This run uses the ASAP7 PDK with modified .lib files. The gates' delay, capacitance and power values were changed, so the results differ from those of the original ASAP7. The other PDK files (.lef, .gds, wire RC) are unchanged.

===== config.mk =====
export PLATFORM = asap7
export DESIGN_NAME = pmcd_divgen
export DESIGN_NICKNAME = d
export VERILOG_FILES = /design/src/rtl/pmcd_pkg.sv /design/src/rtl/pmcd_prog_div.sv /design/src/rtl/pmcd_divgen.sv
export SDC_FILE = /design/constraint.sdc
export NUM_CORES = 1
export LEC_CHECK = 0
export ABC_AREA = 1
export BC_NLDM_LIB_FILES = /design/modified/asap7sc7p5t_AO_RVT_FF_nldm_211120.lib /design/modified/asap7sc7p5t_INVBUF_RVT_FF_nldm_220122.lib /design/modified/asap7sc7p5t_OA_RVT_FF_nldm_211120.lib /design/modified/asap7sc7p5t_SIMPLE_RVT_FF_nldm_211120.lib /design/modified/asap7sc7p5t_SEQ_RVT_FF_nldm_220123.lib
export BUFFER_PORTS_ARGS = -buffer_cell BUFx2_ASAP7_75t_R
export CAP_MARGIN = 20
export CORE_AREA = 2.5 2.5 9.7 9.9
export CORNER = BC
export DETAILED_ROUTE_END_ITERATION = 10
export DIE_AREA = 0 0 12.2 12.4
export GPL_ROUTABILITY_DRIVEN = 0
export GPL_TIMING_DRIVEN = 0
export PLACE_DENSITY = 0.76
export SLEW_MARGIN = 20
export SYNTH_ARGS = -nofsm -noshare
export SYNTH_HDL_FRONTEND = slang
export SYNTH_SLANG_ARGS = --single-unit

===== constraint.sdc =====
# times in ps, capacitances in fF
create_clock -name CLK -period 160 [get_ports CLK]
set_input_delay 16 -clock CLK [delete_from_list [all_inputs] [get_ports CLK]]
set_output_delay 16 -clock CLK [all_outputs]
set_load 10 [all_outputs]

===== src/rtl/pmcd_pkg.sv =====
`default_nettype none
// +----------------------------------------------------------------------------+
// | pmcd_pkg : shared types and helpers for the phase-matched divider family  |
// | Revision : 1.0                                                             |
// +----------------------------------------------------------------------------+
package pmcd_pkg;

    typedef enum logic [1:0] {
        ST_HOLD     = 2'd0,
        ST_WAIT_REL = 2'd1,
        ST_RUN      = 2'd2
    } pmcd_state_e;

    localparam int DIV_STAGES_MIN = 1;
    localparam int DIV_STAGES_MAX = 8;

    // Only the exact string "TRUE" enables release gating.
    function automatic bit en_rel_to_bit(input string s);
        return (s == "TRUE");
    endfunction

endpackage
`default_nettype wire


===== src/rtl/pmcd_prog_div.sv =====
`default_nettype none
// +----------------------------------------------------------------------------+
// | pmcd_prog_div : runtime divide-by-N channel, rising edges aligned to the  |
// |                 binary channels of pmcd_divgen                             |
// | Revision      : 1.0                                                        |
// +----------------------------------------------------------------------------+
module pmcd_prog_div #(
    parameter int DIV_W = 8
) (
    input  logic             clk_i,
    input  logic             rst_i,
    input  logic             run_en_i,
    input  logic [DIV_W-1:0] div_i,
    output logic             clkp_o,
    output logic             clkp_ce_o
);

    localparam logic [DIV_W-1:0] ONE = DIV_W'(1);
    localparam logic [DIV_W-1:0] TWO = DIV_W'(2);

    logic [DIV_W-1:0] pcnt_q, pcnt_d;
    logic [DIV_W-1:0] div_l_q, div_l_d;
    logic             clkp_q, clkp_d;
    logic             clkp_ce_q, clkp_ce_d;
    logic             active;
    logic             wrap;

    // The divisor is only re-latched at period boundaries so a mid-period
    // DIV change never produces a runt pulse.
    always_comb begin
        active    = run_en_i && (div_l_q >= TWO);
        wrap      = active && (pcnt_q == (div_l_q - ONE));
        pcnt_d    = (!active || wrap) ? '0 : (pcnt_q + ONE);
        div_l_d   = (!active || wrap) ? div_i : div_l_q;
        clkp_d    = active && (pcnt_d >= (div_l_q >> 1));
        clkp_ce_d = clkp_d && !clkp_q;
    end

    always_ff @(posedge clk_i) begin
        if (rst_i) begin
            pcnt_q    <= '0;
            div_l_q   <= '0;
            clkp_q    <= 1'b0;
            clkp_ce_q <= 1'b0;
        end else begin
            pcnt_q    <= pcnt_d;
            div_l_q   <= div_l_d;
            clkp_q    <= clkp_d;
            clkp_ce_q <= clkp_ce_d;
        end
    end

    assign clkp_o    = clkp_q;
    assign clkp_ce_o = clkp_ce_q;

endmodule
`default_nettype wire


===== src/rtl/pmcd_divgen.sv =====
`default_nettype none
// +----------------------------------------------------------------------------+
// | pmcd_divgen : phase-matched binary clock divider with enables, optional   |
// |               release gating and a programmable divide-by-N channel        |
// | Revision    : 1.0                                                          |
// +----------------------------------------------------------------------------+
module pmcd_divgen
    import pmcd_pkg::*;
#(
    parameter int    DIV_STAGES = 3,
    parameter int    DIV_W      = 8,
    parameter string EN_REL     = "FALSE"
) (
    input  logic                  CLK,
    input  logic                  RST,
    input  logic                  REL,
    input  logic [DIV_W-1:0]      DIV,
    output logic [DIV_STAGES-1:0] CLKD,
    output logic [DIV_STAGES-1:0] CE,
    output logic                  CLKP,
    output logic                  CLKP_CE,
    output logic                  RUN
);

    localparam bit                    REL_GATE = en_rel_to_bit(EN_REL);
    localparam logic [DIV_STAGES-1:0] CNT_ONE  = DIV_STAGES'(1);

    pmcd_state_e           state_q, state_d;
    logic [DIV_STAGES-1:0] cnt_q, cnt_d;
    logic [DIV_STAGES-1:0] ce_q, ce_d;
    logic                  run_q;

    always_comb begin
        state_d = state_q;
        case (state_q)
            ST_HOLD:     state_d = REL_GATE ? ST_WAIT_REL : ST_RUN;
            ST_WAIT_REL: if (REL) state_d = ST_RUN;
            ST_RUN:      state_d = ST_RUN;
            default:     state_d = ST_HOLD;
        endcase
    end

    // CE is registered alongside cnt so it lands in the first high cycle.
    always_comb begin
        cnt_d = (state_q == ST_RUN) ? (cnt_q + CNT_ONE) : '0;
        ce_d  = cnt_d & ~cnt_q;
    end

    always_ff @(posedge CLK) begin
        if (RST) begin
            state_q <= ST_HOLD;
            cnt_q   <= '0;
            ce_q    <= '0;
            run_q   <= 1'b0;
        end else begin
            state_q <= state_d;
            cnt_q   <= cnt_d;
            ce_q    <= ce_d;
            run_q   <= (state_d == ST_RUN);
        end
    end

    pmcd_prog_div #(
        .DIV_W (DIV_W)
    ) u_prog_div (
        .clk_i     (CLK),
        .rst_i     (RST),
        .run_en_i  (run_q),
        .div_i     (DIV),
        .clkp_o    (CLKP),
        .clkp_ce_o (CLKP_CE)
    );

    assign CLKD = cnt_q;
    assign CE   = ce_q;
    assign RUN  = run_q;

endmodule
`default_nettype wire


===== asap7_excerpts/config.mk =====
# Excerpt of asap7/config.mk
# The design's config.mk overrides what is set with ?=.
export DONT_USE_CELLS          = *x1p*_ASAP7* *xp*_ASAP7*
export DONT_USE_CELLS          += SDF* ICG*
export IO_PLACER_H             ?= M4
export IO_PLACER_V             ?= M5
export MIN_ROUTING_LAYER       ?= M2
export MIN_CLK_ROUTING_LAYER   ?= M4
export MAX_ROUTING_LAYER       ?= M7

===== asap7_excerpts/tech.lef =====
# Excerpt of asap7/lef/asap7_tech_1x_201209.lef
LAYER M2
  TYPE ROUTING ;
  DIRECTION HORIZONTAL ;
  WIDTH 0.018 ;
  PITCH 0.045 0.036 ;
END M2
LAYER M3
  TYPE ROUTING ;
  DIRECTION VERTICAL ;
  PITCH 0.036 ;
  WIDTH 0.018 ;
END M3
LAYER M4
  TYPE ROUTING ;
  DIRECTION HORIZONTAL ;
  PITCH 0.048 ;
  WIDTH 0.024 ;
END M4
LAYER M5
  TYPE ROUTING ;
  DIRECTION VERTICAL ;
  PITCH 0.048 ;
  WIDTH 0.024 ;
END M5
LAYER M6
  TYPE ROUTING ;
  DIRECTION HORIZONTAL ;
  PITCH 0.064 ;
  WIDTH 0.032 ;
END M6
LAYER M7
  TYPE ROUTING ;
  DIRECTION VERTICAL ;
  PITCH 0.064 ;
  WIDTH 0.032 ;
  TYPE ROUTING ;
  DIRECTION VERTICAL ;
END M7
# Excerpt of asap7/lef/asap7sc7p5t_28_R_1x_220121a.lef
SITE asap7sc7p5t
  CLASS CORE ;
  SIZE 0.054 BY 0.270 ;
END asap7sc7p5t

===== asap7_excerpts/setRC.tcl =====
# Excerpt of asap7/setRC.tcl
# kohm/um and fF/um, for estimates until the routed wires are extracted.
set_layer_rc -layer M2 -resistance 4.62311E-02 -capacitance 1.84542E-01
set_layer_rc -layer M3 -resistance 3.63251E-02 -capacitance 1.53955E-01
set_layer_rc -layer M4 -resistance 2.03083E-02 -capacitance 1.89434E-01
set_layer_rc -layer M5 -resistance 1.93005E-02 -capacitance 1.71593E-01
set_layer_rc -layer M6 -resistance 1.18619E-02 -capacitance 1.76146E-01
set_layer_rc -layer M7 -resistance 1.25311E-02 -capacitance 1.47030E-01
set_wire_rc -signal -resistance 3.23151E-02 -capacitance 1.73323E-01
set_wire_rc -clock -resistance 5.13971E-02 -capacitance 1.44549E-01

===== asap7_excerpts/modified/cells.lib =====
/* Modified .lib (not the original ASAP7 values) */
/* An excerpt, not the whole library; the values are the modified ones that the flow read. It holds,
   for a selection of cell families, the type with the most total area after synthesis (run 1). It
   also covers part of the worst setup path after layout (run 1). Some of that path's arcs have
   their delay table, with only the index points near the path's slews and loads. Where several
   tables fit an arc's edges, the slowest sets its delay; tables that set no delay on this path are
   left out. The other tables are samples, cut to their first index points. Units and nominal
   conditions, the same in each file, are given once. Other cells, attributes and tables are
   omitted. */
/* /design/modified/asap7sc7p5t_AO_RVT_FF_nldm_211120.lib (modified) */
library (asap7sc7p5t_AO_RVT_FF_nldm_211120) {
  delay_model : table_lookup;
  capacitive_load_unit (1,ff);
  leakage_power_unit : "1pW";
  time_unit : "1ps";
  voltage_unit : "1V";
  input_threshold_pct_fall : 50;
  input_threshold_pct_rise : 50;
  nom_voltage : 0.77;
  output_threshold_pct_fall : 50;
  output_threshold_pct_rise : 50;
  slew_lower_threshold_pct_fall : 10;
  slew_lower_threshold_pct_rise : 10;
  slew_upper_threshold_pct_fall : 90;
  slew_upper_threshold_pct_rise : 90;
  lu_table_template (delay_template_7x7_x1) {
    variable_1 : input_net_transition;
    variable_2 : total_output_net_capacitance;
  }
  power_lut_template (power_template_7x7_x1) {
    variable_1 : input_transition_time;
    variable_2 : total_output_net_capacitance;
  }
  cell (AOI21x1_ASAP7_75t_R) {
    area : 0.11664;
    leakage_power () {
      value : 117.957;
    }
    pin (Y) {
      direction : output;
      function : "(!A1 * !B) + (!A2 * !B)";
      timing () {
        related_pin : "A2";
        timing_sense : negative_unate;
        timing_type : combinational;
        cell_rise (delay_template_7x7_x1) {
          index_1 ("5, 10");
          index_2 ("0.72, 1.44, 2.88");
          values ( \
            "4.62133, 5.75714, 8.01485", \
            "5.35303, 6.50431, 8.76009" \
          );
        }
      }
      internal_power () {
        related_pin : "B";
        when : "(!A1 * !A2)";
        rise_power (power_template_7x7_x1) {
          index_1 ("5, 10");
          index_2 ("0.36, 0.72, 1.44");
          values ( \
            "0.298816, 0.303215, 0.307788", \
            "0.293787, 0.296228, 0.300534" \
          );
        }
      }
    }
    pin (A1) {
      direction : input;
      capacitance : 1.11581;
    }
    pin (A2) {
      direction : input;
      capacitance : 0.980793;
    }
    pin (B) {
      direction : input;
      capacitance : 1.11746;
    }
  }
}
/* /design/modified/asap7sc7p5t_INVBUF_RVT_FF_nldm_220122.lib (modified) */
library (asap7sc7p5t_INVBUF_RVT_FF_nldm_211120) {
  lu_table_template (delay_template_7x7_x1) {
    variable_1 : input_net_transition;
    variable_2 : total_output_net_capacitance;
  }
  cell (BUFx3_ASAP7_75t_R) {
    area : 0.08748;
    pin (Y) {
      direction : output;
      function : "A";
      timing () {
        related_pin : "A";
        timing_sense : positive_unate;
        timing_type : combinational;
        cell_rise (delay_template_7x7_x1) {
          index_1 ("20, 40, 80");
          index_2 ("1.44, 2.88, 5.76");
          values ( \
            "11.7109, 12.9463, 15.0919", \
            "14.3538, 15.6351, 17.8048", \
            "17.7674, 19.1348, 21.363" \
          );
        }
      }
    }
    pin (A) {
      direction : input;
      capacitance : 0.790605;
    }
  }
  cell (BUFx6f_ASAP7_75t_R) {
    area : 0.1458;
    leakage_power () {
      value : 258.321;
    }
    pin (Y) {
      direction : output;
      function : "A";
    }
    pin (A) {
      direction : input;
      capacitance : 1.5198;
    }
  }
  cell (INVx1_ASAP7_75t_R) {
    area : 0.04374;
    leakage_power () {
      value : 64.5801;
    }
    pin (Y) {
      direction : output;
      function : "!A";
      timing () {
        related_pin : "A";
        timing_sense : negative_unate;
        timing_type : combinational;
        cell_rise (delay_template_7x7_x1) {
          index_1 ("5, 10");
          index_2 ("0.72, 1.44, 2.88");
          values ( \
            "2.88291, 3.9791, 6.12562", \
            "3.70332, 4.91255, 7.04939" \
          );
        }
      }
    }
    pin (A) {
      direction : input;
      capacitance : 0.820459;
    }
  }
}
/* /design/modified/asap7sc7p5t_OA_RVT_FF_nldm_211120.lib (modified) */
library (asap7sc7p5t_OA_RVT_FF_nldm_211120) {
  lu_table_template (delay_template_7x7_x1) {
    variable_1 : input_net_transition;
    variable_2 : total_output_net_capacitance;
  }
  cell (OA21x2_ASAP7_75t_R) {
    area : 0.10206;
    leakage_power () {
      value : 169.302;
    }
    pin (Y) {
      direction : output;
      function : "(A1 * B) + (A2 * B)";
    }
    pin (A1) {
      direction : input;
      capacitance : 0.544154;
    }
    pin (A2) {
      direction : input;
      capacitance : 0.570671;
    }
    pin (B) {
      direction : input;
      capacitance : 0.559962;
    }
  }
  cell (OAI21x1_ASAP7_75t_R) {
    area : 0.11664;
    pin (Y) {
      direction : output;
      function : "(!A1 * !A2) + (!B)";
      timing () {
        related_pin : "B";
        timing_sense : negative_unate;
        timing_type : combinational;
        when : "(!A1 * A2)";
        cell_fall (delay_template_7x7_x1) {
          index_1 ("5, 10, 20");
          index_2 ("0.72, 1.44");
          values ( \
            "5.90183, 7.3121", \
            "7.16138, 8.61787", \
            "8.89634, 10.7998" \
          );
        }
      }
    }
    pin (A1) {
      direction : input;
      capacitance : 1.0905;
    }
    pin (A2) {
      direction : input;
      capacitance : 0.94945;
    }
    pin (B) {
      direction : input;
      capacitance : 1.21342;
    }
  }
}
/* /design/modified/asap7sc7p5t_SIMPLE_RVT_FF_nldm_211120.lib (modified) */
library (asap7sc7p5t_SIMPLE_RVT_FF_nldm_250407) {
  lu_table_template (delay_template_7x7) {
    variable_1 : input_net_transition;
    variable_2 : total_output_net_capacitance;
  }
  power_lut_template (power_template_7x7) {
    variable_1 : input_transition_time;
    variable_2 : total_output_net_capacitance;
  }
  cell (AND3x1_ASAP7_75t_R) {
    area : 0.08748;
    cell_leakage_power : 81.8925;
    leakage_power () {
      value : 81.8925;
    }
    pin (Y) {
      direction : output;
      function : "(A * B * C)";
      timing () {
        related_pin : "A";
        timing_sense : positive_unate;
        timing_type : combinational;
        cell_rise (delay_template_7x7) {
          index_1 ("5, 10");
          index_2 ("0.72, 1.44");
          values ( \
            "15.7137, 18.2676", \
            "16.9664, 19.5061" \
          );
        }
      }
    }
    pin (A) {
      direction : input;
      capacitance : 0.633722;
    }
    pin (B) {
      direction : input;
      capacitance : 0.594074;
    }
    pin (C) {
      direction : input;
      capacitance : 0.626054;
    }
  }
  cell (NAND2x1_ASAP7_75t_R) {
    area : 0.08748;
    cell_leakage_power : 94.9296;
    leakage_power () {
      value : 94.9296;
    }
    pin (Y) {
      direction : output;
      function : "(!A) + (!B)";
    }
    pin (A) {
      direction : input;
      capacitance : 1.17609;
    }
    pin (B) {
      direction : input;
      capacitance : 1.1778;
    }
  }
  cell (NAND2x2_ASAP7_75t_R) {
    area : 0.1458;
    pin (Y) {
      direction : output;
      function : "(!A) + (!B)";
      timing () {
        related_pin : "B";
        timing_sense : negative_unate;
        timing_type : combinational;
        cell_rise (delay_template_7x7) {
          index_1 ("10, 20, 40");
          index_2 ("5.76, 11.52");
          values ( \
            "13.2084, 20.5275", \
            "16.3729, 23.7162", \
            "21.5714, 30.1782" \
          );
        }
      }
    }
    pin (A) {
      direction : input;
      capacitance : 2.28801;
    }
    pin (B) {
      direction : input;
      capacitance : 2.42172;
    }
  }
  cell (NOR2x1_ASAP7_75t_R) {
    area : 0.08748;
    cell_leakage_power : 45.8729;
    leakage_power () {
      value : 45.8729;
    }
    pin (Y) {
      direction : output;
      function : "(!A * !B)";
      internal_power () {
        related_pin : "B";
        rise_power (power_template_7x7) {
          index_1 ("5, 10");
          index_2 ("0.72, 1.44, 2.88");
          values ( \
            "0.641055, 0.65587, 0.667785", \
            "0.624583, 0.636869, 0.65306" \
          );
        }
      }
    }
    pin (A) {
      direction : input;
      capacitance : 1.07855;
    }
    pin (B) {
      direction : input;
      capacitance : 1.09315;
    }
  }
  cell (NOR3x1_ASAP7_75t_R) {
    area : 0.16038;
    pin (Y) {
      direction : output;
      function : "(!A * !B * !C)";
      timing () {
        related_pin : "A";
        timing_sense : negative_unate;
        timing_type : combinational;
        cell_rise (delay_template_7x7) {
          index_1 ("5, 10, 20, 40");
          index_2 ("0.72, 1.44, 2.88");
          values ( \
            "3.99495, 5.22409, 7.58706", \
            "4.80632, 6.05193, 8.42154", \
            "5.8314, 7.4711, 10.1885", \
            "7.17946, 9.28652, 12.7356" \
          );
        }
      }
    }
    pin (A) {
      direction : input;
      capacitance : 1.42088;
    }
    pin (B) {
      direction : input;
      capacitance : 1.38253;
    }
    pin (C) {
      direction : input;
      capacitance : 1.34363;
    }
  }
  cell (XOR2x2_ASAP7_75t_R) {
    area : 0.16038;
    cell_leakage_power : 173.492;
    leakage_power () {
      value : 173.492;
    }
    pin (Y) {
      direction : output;
      function : "(A * !B) + (!A * B)";
      timing () {
        related_pin : "B";
        timing_sense : positive_unate;
        timing_type : combinational;
        when : "!A";
        cell_fall (delay_template_7x7) {
          index_1 ("10, 20");
          index_2 ("1.44, 2.88, 5.76");
          values ( \
            "13.9747, 15.7776, 18.7438", \
            "15.6051, 17.4065, 20.3728" \
          );
        }
      }
    }
    pin (A) {
      direction : input;
      capacitance : 0.776744;
    }
    pin (B) {
      direction : input;
      capacitance : 0.843757;
    }
  }
}
/* /design/modified/asap7sc7p5t_SEQ_RVT_FF_nldm_220123.lib (modified) */
library (asap7sc7p5t_SEQ_RVT_FF_nldm_220123) {
  lu_table_template (delay_template_7x7) {
    variable_1 : input_net_transition;
    variable_2 : total_output_net_capacitance;
  }
  power_lut_template (passive_power_template_7x1) {
    variable_1 : input_transition_time;
  }
  cell (DFFHQNx1_ASAP7_75t_R) {
    area : 0.2916;
    leakage_power () {
      value : 204.949;
    }
    pin (QN) {
      direction : output;
      function : "IQN";
    }
    pin (CLK) {
      direction : input;
      capacitance : 0.475029;
      internal_power () {
        when : "(!D * !QN)";
        fall_power (passive_power_template_7x1) {
          index_1 ("5, 10, 20");
          values ( \
            "0.649645, 0.644401, 0.639734" \
          );
        }
      }
    }
    pin (D) {
      direction : input;
      capacitance : 0.565429;
    }
    ff (IQN,IQNN) {
      clocked_on : "CLK";
      next_state : "!D";
    }
  }
  cell (DFFHQNx2_ASAP7_75t_R) {
    area : 0.30618;
    pin (QN) {
      direction : output;
      function : "IQN";
      timing () {
        related_pin : "CLK";
        timing_sense : non_unate;
        timing_type : rising_edge;
        cell_fall (delay_template_7x7) {
          index_1 ("10, 20, 40");
          index_2 ("5.76, 11.52");
          values ( \
            "43.2108, 51.3369", \
            "45.479, 53.6056", \
            "48.7558, 56.8811" \
          );
        }
      }
    }
    pin (CLK) {
      direction : input;
      capacitance : 0.474983;
    }
    pin (D) {
      direction : input;
      capacitance : 0.565613;
    }
    ff (IQN,IQNN) {
      clocked_on : "CLK";
      next_state : "!D";
    }
  }
}

Results with the modified .lib:
The excerpt's cells in the synthesized netlist (run 1).
Instances and area: DFFHQNx1 (count 25, area 7.290 sq um); NOR2x1 (count 35, area 3.062 sq um); NOR3x1 (count 18, area 2.887 sq um); AOI21x1 (count 22, area 2.566 sq um); INVx1 (count 46, area 2.012 sq um); OA21x2 (count 18, area 1.837 sq um); XOR2x2 (count 7, area 1.123 sq um); AND3x1 (count 11, area 0.962 sq um); BUFx6f (count 4, area 0.583 sq um); OAI21x1 (count 4, area 0.467 sq um); NAND2x1 (count 5, area 0.437 sq um); NAND2x2 (count 2, area 0.292 sq um); other types (11) (count 21, area 3.062 sq um); all cells (count 218, area 26.579 sq um).

Slew, load and delay along the final worst setup path (run 1). With extracted wires. A load is pins plus wire; the timer also models wire resistance, so a delay can differ from the table's value at that load.

Path kind: reg-to-reg. Launch clock arrival: 26.3 ps.

Arc by arc: DFFHQNx2 (timing arc CLK->QN, transitions rise->fall, input wire delay 0.0 ps, slew at the input 22.4 ps, fanout 4, output load 6.06 fF, cell delay 46.0 ps); NAND2x2 (timing arc B->Y, transitions fall->rise, input wire delay 0.8 ps, slew at the input 25.2 ps, fanout 4, output load 7.27 fF, cell delay 19.4 ps); NOR3x2 (timing arc C->Y, transitions rise->fall, input wire delay 0.8 ps, slew at the input 27.6 ps, fanout 5, output load 4.58 fF, cell delay 12.3 ps); XOR2x2 (timing arc B->Y, transitions fall->fall, input wire delay 0.4 ps, slew at the input 14.5 ps, fanout 2, output load 2.70 fF, cell delay 16.2 ps); NOR3x1 (timing arc A->Y, transitions fall->rise, input wire delay 0.2 ps, slew at the input 8.4 ps, fanout 1, output load 1.15 fF, cell delay 5.3 ps); AO31x2 (timing arc A2->Y, transitions rise->rise, input wire delay 0.1 ps, slew at the input 8.0 ps, fanout 6, output load 9.32 fF, cell delay 15.7 ps); BUFx3 (timing arc A->Y, transitions rise->rise, input wire delay 2.7 ps, slew at the input 23.3 ps, fanout 1, output load 1.26 fF, cell delay 12.0 ps); NOR2x1 (timing arc B->Y, transitions rise->fall, input wire delay 0.1 ps, slew at the input 4.8 ps, fanout 1, output load 1.04 fF, cell delay 3.9 ps); AOI21x1 (timing arc A2->Y, transitions fall->rise, input wire delay 0.1 ps, slew at the input 5.7 ps, fanout 2, output load 2.73 fF, cell delay 7.8 ps); OAI21x1 (timing arc B->Y, transitions rise->fall, input wire delay 0.3 ps, slew at the input 14.5 ps, fanout 1, output load 1.18 fF, cell delay 9.0 ps); NOR2x1 (timing arc B->Y, transitions fall->rise, input wire delay 0.1 ps, slew at the input 10.6 ps, fanout 1, output load 1.04 fF, cell delay 5.1 ps); AOI21x1 (timing arc A2->Y, transitions rise->fall, input wire delay 0.1 ps, slew at the input 6.4 ps, fanout 2, output load 2.93 fF, cell delay 6.5 ps); NOR3x1 (timing arc A->Y, transitions fall->rise, input wire delay 0.3 ps, slew at the input 10.8 ps, fanout 1, output load 0.80 fF, cell delay 5.0 ps).

Arrival: 196.5 ps. Data required time: 180.9 ps. Setup slack: -15.6 ps.

Results with the modified .lib:
==> impl_metrics.csv, run 1 <==
group,metric,value,unit
outcome,status,"finished with violations",
outcome,violations,"negative setup slack",
pwr,p_per_area,20400,nW/um2
die,die_h,12.4,um
grt,grtUsagem3,7.81,%
timing,hold_violations,0,
layout,n_fill_cell,245,
timing,finalCritPeriodShare,110,%
die,die-area,151,um2
route,vias_per_cell,5.67,
placed_design,io_buffers,19,
worst_hold_path,min_path_type,"in2reg",
grt,grt_pass1_vias,1684,
synthesis,async_flop_share,0,%
synthesis,yosysMostFrequentCell,"INVx1",
clock_tree,cts_made_buffers,3,
route,vias,1786,
pwr,leakage,23.6,nW
placed_design,dpl.hpwl,362,um
critical_path,crit_path_end_kind,"flop",
timing,setup_viol,16,
critical_path,cp_cell_sequence,"NAND2x2 > NOR3x2 > XOR2x2 > NOR3x1 > AO31x2 > BUFx3 > NOR2x1 > AOI21x1 > OAI21x1 > NOR2x1 > AOI21x1 > NOR3x1",
timing,fmaxAchievable,5700,MHz
critical_path,crit_path_start_kind,"flop",
synthesis,synth.area.top_cells,"DFFHQNx1 27%, NOR2x1 12%, NOR3x1 11%",
grt,gr-max-usage-layer,"M2",
route,dr_wl_m4,38,um
layout,final_nets,275,
synthesis,synthDistinctLibCells,23,
critical_path,cp.arrival,197,ps
critical_path,crit_slowest_cell,"DFFHQNx2",
timing,setup_slack,-15.6,ps
pwr,ir_worst_vdd,0.00497,V
layout,fin_cells,315,
clock_tree,htree_levels,1,
route,finalWirelength,457,um
grt,grt_max_degree,15,
die,start_util,53.1,%
critical_path,rrSetupSlack,-16,ps
synthesis,synth_seq_cells,25,
timing,period_needed,176,ps
synthesis,yosys_warnings,1,
layout,drive_gt1_share,38.4,%
grt,grtUsageTotal,3.85,%
route,wl_per_cell,1.45,um
synthesis,synth_common_cells,"46 x INVx1, 35 x NOR2x1, 25 x DFFHQNx1, 22 x AOI21x1",
synthesis,yosysTopAreaCell,"DFFHQNx1",
grt,m2_usage,7.90,%
synthesis,netlist_area,26.6,um2
die,core,50.0,um2
clock_tree,cts_sinks,25,
route,drc,0,
die,rows,26,
placed_design,place_inst,289,
critical_path,slowest_delay,46,ps
critical_path,path_max_fanout,6,
clock_tree,cts.path.max_buffers,2,
layout,n_antenna_cell,0,
synthesis,synth.avg_cell_area,0.122,um2
timing,skew,2.22,ps
timing,rsz0062_at_grt,"yes",
clock_tree,path_clk_slew,22,ps
clock_tree,clk_latency,27,ps
route,wl_m2,180,um
die,ios,20,
critical_path,crit_type,"reg2reg",
route,drtIter0Drc,7,
grt,grt-ovfl-total,0,
grt,gr-usage-m4,1.78,%
synthesis,synthCells,218,
clock_tree,tritoncts,"done",
synthesis,synth_flop_cell,"DFFHQNx1",
timing,fin_hold_ws,7.25,ps
route,firstDrtPassIters,2,
synthesis,yosysTopAreaCellShare,27.4,%
grt,grt_first_pass_wirelength,774,um
route,ant_nets,0,
timing,drv_slew,0,
synthesis,syn_nets,229,
route,wl_m3,223,um
critical_path,required,181,ps
timing,maxSlewHeadroom,87.7,%
synthesis,ys_seq_area_share,27.4,%
layout,syn_to_final_growth,21.6,%
timing,worst_pin_slew,39.4,ps
clock_tree,root_buffer,"BUFx2",
die,die_w,12.2,um
flow_run,maxCapViolCount,0,
==> power by group <==
part           internal [mW]  switching, mW
clock                 0.0469         0.0702
sequential             0.224         0.0168
combinational          0.134          0.167
==> layout make-up <==
class | instances | area [um2] | share of cell area [%]
Inverter | 48 | 2.14 | 6.63
Clock buffer | 4 | 0.365 | 1.13
Multi-Input combinational cell | 138 | 16.3 | 50.5
Sequential cell | 25 | 7.35 | 22.7
Buffer | 6 | 0.962 | 2.98
Tap cell | 52 | 1.52 | 4.69
Timing Repair Buffer | 42 | 3.65 | 11.3
==> what timing repair did <==
action / CTS / global route
pin swaps: 13 / 4
resized for setup: 9 / 2
hold buffers: 3 / 0
endpoints found under the hold margin: 2 / 0
setup endpoints to repair: 17 / 16
setup buffers: 18 / 2
==> kinds of logic (layout without fill, tap and decap cells) <==
logic type             after synthesis  count (layout)  share of synthesized area (%)
AO/OA/AOI/OAI                       47              47                           20.7
buffers and inverters               55             100                           11.8
flip-flops                          25              25                           27.4
XOR/XNOR                             9               9                           5.43
AND/OR/NAND/NOR                     82              82                           34.6
==> placed cells by master (no fill, tap or decap) <==
cell / n
INVx1: 46
NOR2x1: 33
BUFx2: 27
AOI21x1: 22
DFFHQNx1: 21
OA21x2: 18
NOR3x1: 18
BUFx3: 15
AND3x1: 11
BUFx6f: 8
XOR2x2: 7
NAND2x1: 5
NOR2x2: 5
AND2x2: 4
OAI21x1: 4
DFFHQNx2: 4
NAND2x2: 2
NOR3x2: 2
AO31x2: 2
XNOR2x2: 2
BUFx12f: 2
INVx3: 1
INVx2: 1
AOI211x1: 1
AND2x4: 1
AND4x1: 1
==> critical path: cells and delay by family, from the launching register on <==
kind	cells	cell delay, ps
AND/OR/NAND/NOR	6	51
flip-flops	1	46
AO/OA/AOI/OAI	4	39
XOR/XNOR	1	16
buffers and inverters	1	12
==> flip-flops by register name (all words and copies together) (netlist names) <==
name                  count
u_prog_div.pcnt_q         8
u_prog_div.clkp_o         1
CLKD                      3
state_q                   2
CE                        2
u_prog_div.div_l_q        8
u_prog_div.clkp_ce_o      1
==> metrics by stage <==
step | util, % | power (mW) | setup TNS (ps) | worst slack [ps] | cell area, um2
final | 64.6 | 0.659 | -148 | -15.6 | 32.3
after CTS | 64.0 | 0.657 | -115 | -13.5 | 32.0
after detailed placement | 59.1 | 0.503 | -291 | -28.3 | 29.6
after floorplan | - | 0.475 | -97.2 | -15.2 | 26.7
after global placement | 59.1 | 0.501 | -287 | -27.7 | 29.6
after global routing | 64.6 | 0.681 | -221 | -22.1 | 32.3
==> final timing paths <==
| check | from | end | cells past startpoint |
|---|---|---|---|
| max | u_prog_div.div_l_q[3] | u_prog_div.clkp_ce_o | 12 |
| min | REL | state_q[0] | 4 |
| max reg2reg | u_prog_div.div_l_q[3] | u_prog_div.clkp_ce_o | 12 |
| min reg2reg | u_prog_div.clkp_o | u_prog_div.clkp_ce_o | 2 |
==> layer usage <==
layer  vias to the layer above  part of all wire (%)
M7                           -                     0
M6                           0                     0
M5                           0                   3.3
M4                          13                   8.3
M3                          48                    49
M2                         955                    39
M1                         770                     -
No activity file was read; power rests on OpenSTA's default activity.
==> inputs of run 2 (changes only) <==
==> constraint.sdc (replaced) <==
# times in ps, capacitances in fF
create_clock -name CLK -period 160 [get_ports CLK]
set_input_delay 16 -clock CLK [delete_from_list [all_inputs] [get_ports CLK]]
set_output_delay 16 -clock CLK [all_outputs]
set_load 1 [all_outputs]
Results with the modified .lib:
==> impl_metrics.csv, run 2 (synthesis results as in run 1) <==
group,metric,value,unit
route,vias_per_cell,5.69,
clock_tree,cts_made_buffers,3,
grt,grt_pass1_vias,1738,
grt,grtUsageTotal,3.74,%
timing,worst_pin_slew,38.6,ps
timing,setup_viol,15,
timing,finalCritPeriodShare,108,%
pwr,p_clk_share,15.9,%
die,die-area,151,um2
route,firstDrtPassIters,2,
pwr,power,0.631,mW
timing,hold_violations,0,
clock_tree,tritoncts,"done",
pwr,comb_power_share,46.0,%
grt,grt-ovfl-total,0,
critical_path,crit_path_start_kind,"flop",
clock_tree,htree_levels,1,
grt,grt_max_degree,16,
placed_design,io_buffers,19,
die,rows,26,
critical_path,crit_slowest_cell,"DFFHQNx2",
timing,rsz0062_at_grt,"yes",
grt,grt_first_pass_wirelength,749,um
critical_path,r2r_start,"u_prog_div.div_l_q[3]",
timing,maxSlewHeadroom,87.9,%
outcome,violations,"negative setup slack",
critical_path,slowest_delay,45,ps
critical_path,cp.arrival,194,ps
timing,setup_slack,-13.0,ps
route,wl_per_cell,1.43,um
critical_path,crit_type,"reg2reg",
route,drc,0,
worst_hold_path,hold_start,"REL",
timing,period_needed,173,ps
pwr,p_seq_share,38.1,%
die,die_w,12.2,um
pwr,leakage,23.5,nW
placed_design,post-place-ws,-27.6,ps
die,core,50.0,um2
timing,tns,-142,ps
placed_design,place_inst,289,
route,finalWirelength,447,um
layout,drive_gt1_share,37.9,%
critical_path,cp_cell_sequence,"NAND2x2 > NOR2x2 > AOI21x1 > NOR3x1 > NOR2x1 > NOR3x1 > AOI21x1 > BUFx6f > BUFx12f > OA21x2 > OA21x2",
placed_design,dpl.hpwl,363,um
critical_path,path_max_fanout,8,
critical_path,worstSetupStartpoint,"u_prog_div.div_l_q[3]",
pwr,ir_worst_vdd,0.00456,V
layout,final_common_cell,"INVx1",
critical_path,required,181,ps
flow_run,maxCapViolCount,0,
layout,syn_to_final_growth,20.7,%
layout,final_nets,273,
clock_tree,path_clk_slew,23,ps
layout,final_cell_mix,"46 x INVx1, 33 x NOR2x1, 27 x BUFx2",
layout,n_fill_cell,268,
pwr,p_per_area,19700,nW/um2
outcome,status,"finished with violations",
critical_path,crit_path_end_kind,"flop",
timing,skew,2.53,ps
layout,n_antenna_cell,0,
clock_tree,clk_latency,27,ps
timing,fmaxAchievable,5780,MHz
clock_tree,cts.path.max_buffers,2,
pwr,p_sw,0.245,mW
layout,fin_cells,313,
pwr,netSwitchingFraction,38.8,%
route,drtIter0Drc,22,
route,vias,1781,
timing,drv_slew,0,
die,start_util,53.1,%
timing,fin_hold_ws,7.14,ps
die,ios,20,
pwr,intPower,0.386,mW
die,die_h,12.4,um
worst_hold_path,min_path_type,"in2reg",
clock_tree,cts_sinks,25,
clock_tree,root_buffer,"BUFx2",
route,ant_nets,0,
run 2: changes by cell type in the layout (fill, tap and decap cells not counted):
| cell | delta |
|---|---|
| BUFx3 | -4 |
| INVx3 | +1 |
| BUFx4f | +1 |
| AND2x4 | -1 |
| AND2x2 | +1 |
run 2: layout make-up:
cell class	count	area (um2)	area share, %
sequential	25	7.35	22.9
clock buffer	3	0.219	0.682
clock inverter	1	0.0729	0.227
tap	52	1.52	4.73
buffer	6	0.962	3.00
timing repair buffer	40	3.56	11.1
inverter	48	2.14	6.68
multi-input combinational	138	16.3	50.7
run 2: final timing paths:
check | depth (start not counted) | end | slack (ps)
max | 11 | u_prog_div.div_l_q[6] | -13
min | 4 | state_q[0] | 7
max reg2reg | 11 | u_prog_div.div_l_q[6] | -13
min reg2reg | 2 | u_prog_div.clkp_ce_o | 29
run 2: power groups by stage:
stage	clock, mW	combinational (mW)	sequential, mW
floorplan	0	0.214	0.250
global placement	0	0.238	0.252
detailed placement	0	0.239	0.253
CTS	0.102	0.285	0.240
global route	0.110	0.303	0.242
finish	0.101	0.290	0.240
run 2: worst max-delay path, delay by kind of cell (launching register included):
| kind | cells | cell delay (ps) |
|---|---|---|
| DFF | 1 | 45 |
| AOI/OAI and AO/OA | 4 | 45 |
| and+or+nand+nor | 5 | 50 |
| buffers and inverters | 2 | 23 |
run 2: routing by layer:
metal | wire (um) | GRT usage, % | up-vias
M7 | 0 | 0 | -
M6 | 0 | 0 | 0
M5 | 14 | 1.25 | 0
M4 | 35 | 1.70 | 13
M3 | 223 | 7.91 | 52
M2 | 174 | 7.21 | 951
M1 | - | - | 765
run 2: timing repair:
action | in CTS | in global routing
hold buffers | 3 | 0
setup endpoints to repair | 17 | 16
pin swaps | 10 | 5
hold endpoints to repair | 2 | 0
setup buffers | 16 | 2
resized for setup | 7 | 1
run 2: through the flow:
| stage | utilization [%] | instance area (um2) |
|---|---|---|
| final | 64.1 | 32.1 |
| after global routing | 64.1 | 32.1 |
| after CTS | 63.6 | 31.8 |
| after detailed placement | 59.1 | 29.6 |
| after global placement | 59.1 | 29.6 |
| after floorplan | - | 26.7 |
